$ cat config.mk
export PLATFORM = asap7
export DESIGN_NAME = async_fifo_rd_ctrl
export DESIGN_NICKNAME = d
export VERILOG_FILES = /design/src/rtl/async_fifo_pkg.sv /design/src/rtl/async_fifo_gray_sync.sv /design/src/rtl/async_fifo_rd_ctrl.sv
export SDC_FILE = /design/constraint.sdc
export NUM_CORES = 1
export LEC_CHECK = 0
export BUFFER_PORTS_ARGS = -buffer_cell BUFx2_ASAP7_75t_R
export CAP_MARGIN = 20
export CORE_MARGIN = 3
export CORE_UTILIZATION = 52
export CORNER = BC
export CTS_CLUSTER_SIZE = 25
export DETAILED_ROUTE_END_ITERATION = 10
export PLACE_DENSITY = 0.84
export SLEW_MARGIN = 10
export SYNTH_ARGS = -nofsm -noshare
export SYNTH_HDL_FRONTEND = slang
export SYNTH_HIERARCHICAL = 1
export SYNTH_MINIMUM_KEEP_SIZE = 0
export SYNTH_SLANG_ARGS = --single-unit
$ cat constraint.sdc
# times in ps, capacitances in fF
create_clock -name rd_clk -period 224 [get_ports rd_clk]
set_clock_uncertainty 15 [all_clocks]
set_input_delay 56 -clock rd_clk [delete_from_list [all_inputs] [get_ports rd_clk]]
set_output_delay 56 -clock rd_clk [all_outputs]
set_load 2 [all_outputs]
$ cat src/rtl/async_fifo_pkg.sv
// Purpose : shared types, defaults and Gray/binary helpers for both sides of the two-clock FIFO.
// Latency : n/a (package only).
// Backpr. : n/a (package only).
package async_fifo_pkg;

   localparam int ASYNC_FIFO_DW = 32;
   localparam int ASYNC_FIFO_AW = 4;

   // Helpers work on a fixed wide vector; callers zero-extend and truncate
   // to their pointer width. Zero upper bits do not disturb the low bits.
   localparam int PTR_MAX_W = 32;

   typedef enum logic {
      RD_IDLE = 1'b0,
      RD_HOLD = 1'b1
   } rd_state_e;

   function automatic logic [PTR_MAX_W-1:0] bin2gray(input logic [PTR_MAX_W-1:0] bin);
      return bin ^ (bin >> 1);
   endfunction

   function automatic logic [PTR_MAX_W-1:0] gray2bin(input logic [PTR_MAX_W-1:0] gray);
      logic [PTR_MAX_W-1:0] bin;
      bin[PTR_MAX_W-1] = gray[PTR_MAX_W-1];
      for (int i = PTR_MAX_W-2; i >= 0; i--) begin
         bin[i] = bin[i+1] ^ gray[i];
      end
      return bin;
   endfunction

endpackage

$ cat src/rtl/async_fifo_gray_sync.sv
// Purpose : two-flop synchroniser for a Gray-coded pointer crossing clock domains.
// Latency : 2 clk edges from a stable input to q_sync.
// Backpr. : none; free-running every cycle.
// Ports   : clk/rst (async active-high), d_async (foreign-domain Gray value), q_sync (synchronised).
module async_fifo_gray_sync #(
   parameter int W = 5
) (
   input  logic         clk,
   input  logic         rst,
   input  logic [W-1:0] d_async,
   output logic [W-1:0] q_sync
);

   logic [W-1:0] meta_q, meta_d;
   logic [W-1:0] sync_q, sync_d;

   always_comb begin
      meta_d = d_async;
      sync_d = meta_q;
   end

   always_ff @(posedge clk or posedge rst) begin
      if (rst) begin
         meta_q <= '0;
         sync_q <= '0;
      end else begin
         meta_q <= meta_d;
         sync_q <= sync_d;
      end
   end

   assign q_sync = sync_q;

endmodule

$ cat src/rtl/async_fifo_rd_ctrl.sv
// Purpose : read side of the two-clock FIFO; syncs the write Gray pointer, derives empty, pops storage.
// Latency : write pointer stable before edge N -> tx_vld after edge N+2; then one word per cycle.
// Backpr. : tx_vld && !tx_rdy freezes tx_data/tx_vld and the read pointer.
// Ports   : rd_clk/rd_rst (async active-high); wr_ptr_grey_async in; rd_ptr_grey out to write side;
//           rd_addr/rd_data to storage (combinational read); tx_vld/tx_data/tx_rdy downstream;
//           rd_level (words in storage, excluding held word) only when ASYNC_FIFO_RD_LEVEL_EN is defined.
module async_fifo_rd_ctrl
   import async_fifo_pkg::*;
#(
   parameter int DW = ASYNC_FIFO_DW,
   parameter int AW = ASYNC_FIFO_AW
) (
   input  logic          rd_clk,
   input  logic          rd_rst,
   input  logic [AW:0]   wr_ptr_grey_async,
   output logic [AW:0]   rd_ptr_grey,
   output logic [AW-1:0] rd_addr,
   input  logic [DW-1:0] rd_data,
   output logic          tx_vld,
   output logic [DW-1:0] tx_data,
   input  logic          tx_rdy
`ifdef ASYNC_FIFO_RD_LEVEL_EN
   ,
   output logic [AW:0]   rd_level
`endif
);

   localparam int PW = AW + 1;

   logic [AW:0]   wr_ptr_grey_sync;
   logic [AW:0]   rd_ptr_bin_q, rd_ptr_bin_d;
   logic [AW:0]   rd_ptr_grey_q, rd_ptr_grey_d;
   logic [DW-1:0] tx_data_q, tx_data_d;
   rd_state_e     state_q, state_d;
   logic          empty;
   logic          fetch;

   async_fifo_gray_sync #(.W(PW)) u_wr_ptr_sync (
      .clk     (rd_clk),
      .rst     (rd_rst),
      .d_async (wr_ptr_grey_async),
      .q_sync  (wr_ptr_grey_sync)
   );

   // Comparing Gray codes directly avoids converting the synced pointer.
   assign empty = (rd_ptr_grey_q == wr_ptr_grey_sync);
   assign fetch = !empty && ((state_q == RD_IDLE) || tx_rdy);

   always_comb begin
      state_d       = state_q;
      tx_data_d     = tx_data_q;
      rd_ptr_bin_d  = rd_ptr_bin_q;
      if (fetch) begin
         tx_data_d    = rd_data;
         rd_ptr_bin_d = rd_ptr_bin_q + 1'b1;
      end
      case (state_q)
         RD_IDLE: if (fetch)            state_d = RD_HOLD;
         RD_HOLD: if (tx_rdy && !fetch) state_d = RD_IDLE;
         default:                       state_d = RD_IDLE;
      endcase
      // Grey is derived from the next binary value so both flops move on the same edge.
      rd_ptr_grey_d = PW'(bin2gray(PTR_MAX_W'(rd_ptr_bin_d)));
   end

   always_ff @(posedge rd_clk or posedge rd_rst) begin
      if (rd_rst) begin
         state_q       <= RD_IDLE;
         tx_data_q     <= '0;
         rd_ptr_bin_q  <= '0;
         rd_ptr_grey_q <= '0;
      end else begin
         state_q       <= state_d;
         tx_data_q     <= tx_data_d;
         rd_ptr_bin_q  <= rd_ptr_bin_d;
         rd_ptr_grey_q <= rd_ptr_grey_d;
      end
   end

   assign tx_vld      = (state_q == RD_HOLD);
   assign tx_data     = tx_data_q;
   assign rd_ptr_grey = rd_ptr_grey_q;
   assign rd_addr     = rd_ptr_bin_q[AW-1:0];

`ifdef ASYNC_FIFO_RD_LEVEL_EN
   logic [AW:0] wr_bin_sync;
   logic [AW:0] rd_level_q, rd_level_d;

   // Modular subtraction gives 0..2^AW; the word parked in tx_data is already popped.
   always_comb begin
      wr_bin_sync = PW'(gray2bin(PTR_MAX_W'(wr_ptr_grey_sync)));
      rd_level_d  = wr_bin_sync - rd_ptr_bin_q;
   end

   always_ff @(posedge rd_clk or posedge rd_rst) begin
      if (rd_rst) rd_level_q <= '0;
      else        rd_level_q <= rd_level_d;
   end

   assign rd_level = rd_level_q;
`endif

endmodule

After elaboration in Yosys (flattened, before gate mapping)
Index checks and enable logic that the tools add are counted.

word-level totals
  word-level logic and storage cells = 19
  bits of input ports = 40
  flip-flop bits (word level) = 53

operators by class
  $add $sub $neg = 1
  bitwise operators = 2
  mux-type cells = 4
  equality and inequality tests = 1
  reduce and logical (&&, ||, !) cells = 5

operators by type and width
  operator                                      count
  adder 5 x 1 -> 5 bit (second input constant)  1
  == test 5 bit                                 1
  two-way mux 5 bit                             1
  XOR 5 x 4 -> 5 bit                            1
  logical AND 1 bit                             2
  logical NOT 1 bit                             2
  two-way mux 1 bit                             2
  one-hot mux 1 bit (2 select lines)            1
  logical OR 1 bit                              1
  inverter 1 bit                                1

Depth between registers and ports, before layout
  word-level depth = 7
  mapped depth = 6
  depth with buffers taken out = 5

By module
Netlist, hierarchy kept.

by module, submodules not included
  module                seq. area each (sq um)  cells an instance  instances  area an instance (sq um)
  async_fifo_rd_ctrl    15.921                  188                1          28.868
  async_fifo_gray_sync  3.791                   22                 1          4.636

Worst setup path after synthesis
OpenSTA, ideal clock, no wires.

  kind = register to register
  start = reg u_wr_ptr_sync.sync_q[4], in the netlist u_wr_ptr_sync/q_sync[4]
  end = reg rd_ptr_grey_q[1], in the netlist rd_ptr_grey[1]
  buffers on the path = 1
  library setup time = 15.4 ps
  cell stages (with the launch flop) = 7
  path slack = 32.0 ps
  clock period less this slack = 192.0 ps
  required time = 193.6 ps
  arrival = 161.7 ps
  cell sequence = DFFASRHQNx1 -> INVx3 -> XOR2x2 -> AND5x2 -> BUFx6f -> OA21x2 -> XNOR2x1

on the way
  longest elaborated chain between the ends = 5

RTL lines
  item                    line                        source
  start, declared         async_fifo_gray_sync.sv:15  logic [W-1:0] sync_q, sync_d;
  start signal, assigned  async_fifo_gray_sync.sv:28  sync_q <= sync_d;
  == test 5 bit           async_fifo_rd_ctrl.sv:46    assign empty = (rd_ptr_grey_q == wr_ptr_grey_sync);
  logical NOT 1 bit       async_fifo_rd_ctrl.sv:47    assign fetch = !empty && ((state_q == RD_IDLE) || tx_rdy);
  logical AND 1 bit       async_fifo_rd_ctrl.sv:47
  two-way mux 5 bit       async_fifo_rd_ctrl.sv:53    if (fetch) begin
  XOR 5 x 4 -> 5 bit      async_fifo_pkg.sv:19        return bin ^ (bin >> 1);
  via rd_ptr_grey_d[1]    async_fifo_rd_ctrl.sv:32    logic [AW:0] rd_ptr_grey_q, rd_ptr_grey_d;
  end signal, assigned    async_fifo_rd_ctrl.sv:76    rd_ptr_grey_q <= rd_ptr_grey_d;
  end, declared           async_fifo_rd_ctrl.sv:32

The timed path passes the listed nets, and every way through them passes these cells.
A chain may end at the register's enable or synchronous reset.

Worst setup path in the final report
  start = reg rd_ptr_bin_q[2]
  end = out rd_addr[2]

RTL lines
  item                    line                      source
  start, declared         async_fifo_rd_ctrl.sv:31  logic [AW:0] rd_ptr_bin_q, rd_ptr_bin_d;
  start signal, assigned  async_fifo_rd_ctrl.sv:75  rd_ptr_bin_q <= rd_ptr_bin_d;
  end, declared           async_fifo_rd_ctrl.sv:17  output logic [AW-1:0] rd_addr,

No word-level cell between the ends.

==> impl_metrics.json <==
{
  "status": "finished clean",
  "ios": 82,
  "grt_pass1_vias": 2253,
  "drtIter0Drc": 64,
  "via_per_inst": 5.641,
  "cts_tree": "built",
  "die_x_um": 14.03,
  "synth_seq_area_share": 0.5883,
  "layout_common_cells": "93 x BUFx2, 52 x DFFASRHQNx1, 52 x TIEHIx1",
  "instances_no_fill": 409,
  "numCtsBuffers": 5,
  "relSlewSlack": 0.6817,
  "n_antenna_cell": 0,
  "place_inst": 394,
  "coreArea_sq_um": 60.42,
  "h-tree-depth": 2,
  "reg2regPathDepth": 6,
  "final_common_cell": "BUFx2",
  "dp_hpwl_um": 645.2,
  "period_needed_ps": 210.3,
  "fin_area_sq_um": 44.38,
  "grt_use_total": 0.04885,
  "min_path_cells": 2,
  "cap_violations": 0,
  "setup_tns_ps": 0,
  "start_util": 0.5545,
  "wl_m2_um": 253,
  "syn2layout_area_growth_pct": 32.46,
  "hp-class": "input pin to register",
  "drt-pass1-iter-count": 4,
  "wl_per_cell_um": 1.946,
  "cp-start-kind": "register",
  "dr_wl_m4_um": 137,
  "ys_ff_latch": 52,
  "synth_largest_area_cell": "DFFASRHQNx1",
  "worst_setup_path_end_kind": "output port",
  "grt_pass1_wl_um": 1208,
  "worst_pin_slew_ps": 101.9,
  "clkLatencyLatePin_ps": 43,
  "syn_inst": 210,
  "drive_above_1_share": 0.4561,
  "cp_max_fo": 4,
  "required_ps": 153,
  "clockBufferDepth": 2,
  "worst-setup-path-type": "register to output port",
  "ys_warn_count": 33,
  "power_mw": 1.213,
  "synthTopCellsByArea": "DFFASRHQNx1 59%, OA21x2 11%, OR3x1 8.9%, INVx1 5.6%, XNOR2x1 3.1%",
  "peakVddDrop_v": 0.005978,
  "clock.fmax_ghz": 4.755,
  "drt-total-wl_um": 796,
  "via_count": 2307,
  "slew_viol_final": 0,
  "fin_crit_sh": 0.9388,
  "avgSynthCellArea_sq_um": 0.1595,
  "detail-route-antenna-nets": 0,
  "finalHoldViolations": 0,
  "worstHoldStart": "wr_ptr_grey_async[1]",
  "leakage_nw": 21.04,
  "synth_cell_types": 20,
  "root_buffer": "BUFx2",
  "wl_m3_um": 333,
  "die_h_um": 14.03,
  "clk_pin_slew_worst_paths_ps": 36,
  "setup_viol_count_final": 0,
  "dieArea_sq_um": 196.7,
  "topRoutingLayerUsed": "M5",
  "nFillCells": 332,
  "dpl_cell_area_sq_um": 42.87,
  "grt_overflow_total": 0,
  "pwr_density_cell_nw_per_um2": 27330,
  "placementRows": 28,
  "fin_nets": 392,
  "io_buffers": 81,
  "cts.sinks": 52,
  "critPathArrivalTime_ps": 139,
  "cp-startpoint": "rd_ptr_bin_q[2]",
  "rsz0062_at_grt": "false",
  "crit-reg2reg-launch": "u_wr_ptr_sync/q_sync[3]",
  "drcViolationCount": 0,
  "synth_top_area_frac": 0.5883,
  "place.gp.congestion": 0.5144,
  "netlist_area_sq_um": 33.51,
  "grt_max_degree": 43,
  "post-cts-setup-buffers": 0
}
==> critical path: stages, from the launching register on <==
cell,delay (ps)
DFFASRHQNx1,58
INVx1,19
BUFx2,20
==> final cells by class <==
class	count	area [sq um]	area share
flip-flops and latches	52	19.71	0.4442
multi-input cells	92	9.929	0.2237
repair buffers	95	7.144	0.1610
tie cells	52	2.274	0.05125
clock inverters	2	0.4082	0.009198
inverters	54	2.683	0.06045
well taps	56	1.633	0.03679
clock buffers	6	0.5978	0.01347
==> per-layer routing <==
metal  up-vias  GRT usage
M1         861          -
M2        1234    0.09122
M3         162    0.08724
M4          50    0.03804
M5           0    0.02576
M6           0          0
M7           -          0
==> report_power, final <==
part | leakage, nW | internal, mW | switching, mW
clock | 0.605 | 0.0693 | 0.116
combinational | 14.1 | 0.272 | 0.256
sequential | 6.31 | 0.446 | 0.0537
==> synth_stat cells <==
library cell / number
TIEHIx1: 2
OA21x2: 36
BUFx6f: 4
BUFx3: 2
OR3x1: 34
AND2x2: 1
NOR2x2: 2
BUFx4f: 1
INVx1: 43
BUFx2: 3
INVx3: 11
NOR2x1: 2
OR2x2: 1
DFFASRHQNx1: 52
XNOR2x2: 1
AND5x2: 1
XNOR2x1: 6
XOR2x2: 5
OR4x1: 1
OAI21x1: 2
==> final timing paths <==
kind	end	slack [ps]
max in group asynchronous	tx_data[27]	125
max	rd_addr[2]	14
max reg2reg	rd_ptr_grey[1]	14
min	u_wr_ptr_sync/meta_q[1]	6
min in group asynchronous	u_wr_ptr_sync/meta_q[4]	7
min reg2reg	u_wr_ptr_sync/q_sync[4]	21
==> kinds of logic (layout without fill, tap and decap cells) <==
kind of cell	count (synthesis)	count (layout)	synth area share
other cells	2	52	0.002611
compound gates	38	38	0.1166
buf+inv	64	157	0.1127
flops	52	52	0.5883
simple gates	42	42	0.1197
xor+xnor	12	12	0.06005
==> per-stage QoR <==
step | hold slack [ps] | utilization | setup slack [ps]
6_report | 5.568 | 0.7346 | 13.70
5_1_grt | 1.736 | 0.7346 | 6.022
3_5_place_dp | 19.41 | 0.7095 | 20.28
2_1_floorplan | 19.25 | - | 31.97
4_1_cts | 0.1118 | 0.7333 | 12.30
3_3_place_gp | 19.39 | 0.7095 | 22.38
==> repair_timing <==
item                                   CTS  global route
endpoints found under the hold margin   15             1
gates resized for setup                  0             0
hold buffers                             6             1
==> flip-flops by register name, summed over array words and instances, names as in the netlist <==
register / cells
tx_data: 32
rd_ptr_bin_q: 5
rd_ptr_grey: 4
u_wr_ptr_sync/meta_q: 5
tx_vld: 1
u_wr_ptr_sync/q_sync: 5
No activity file was read; power rests on OpenSTA's default activity.
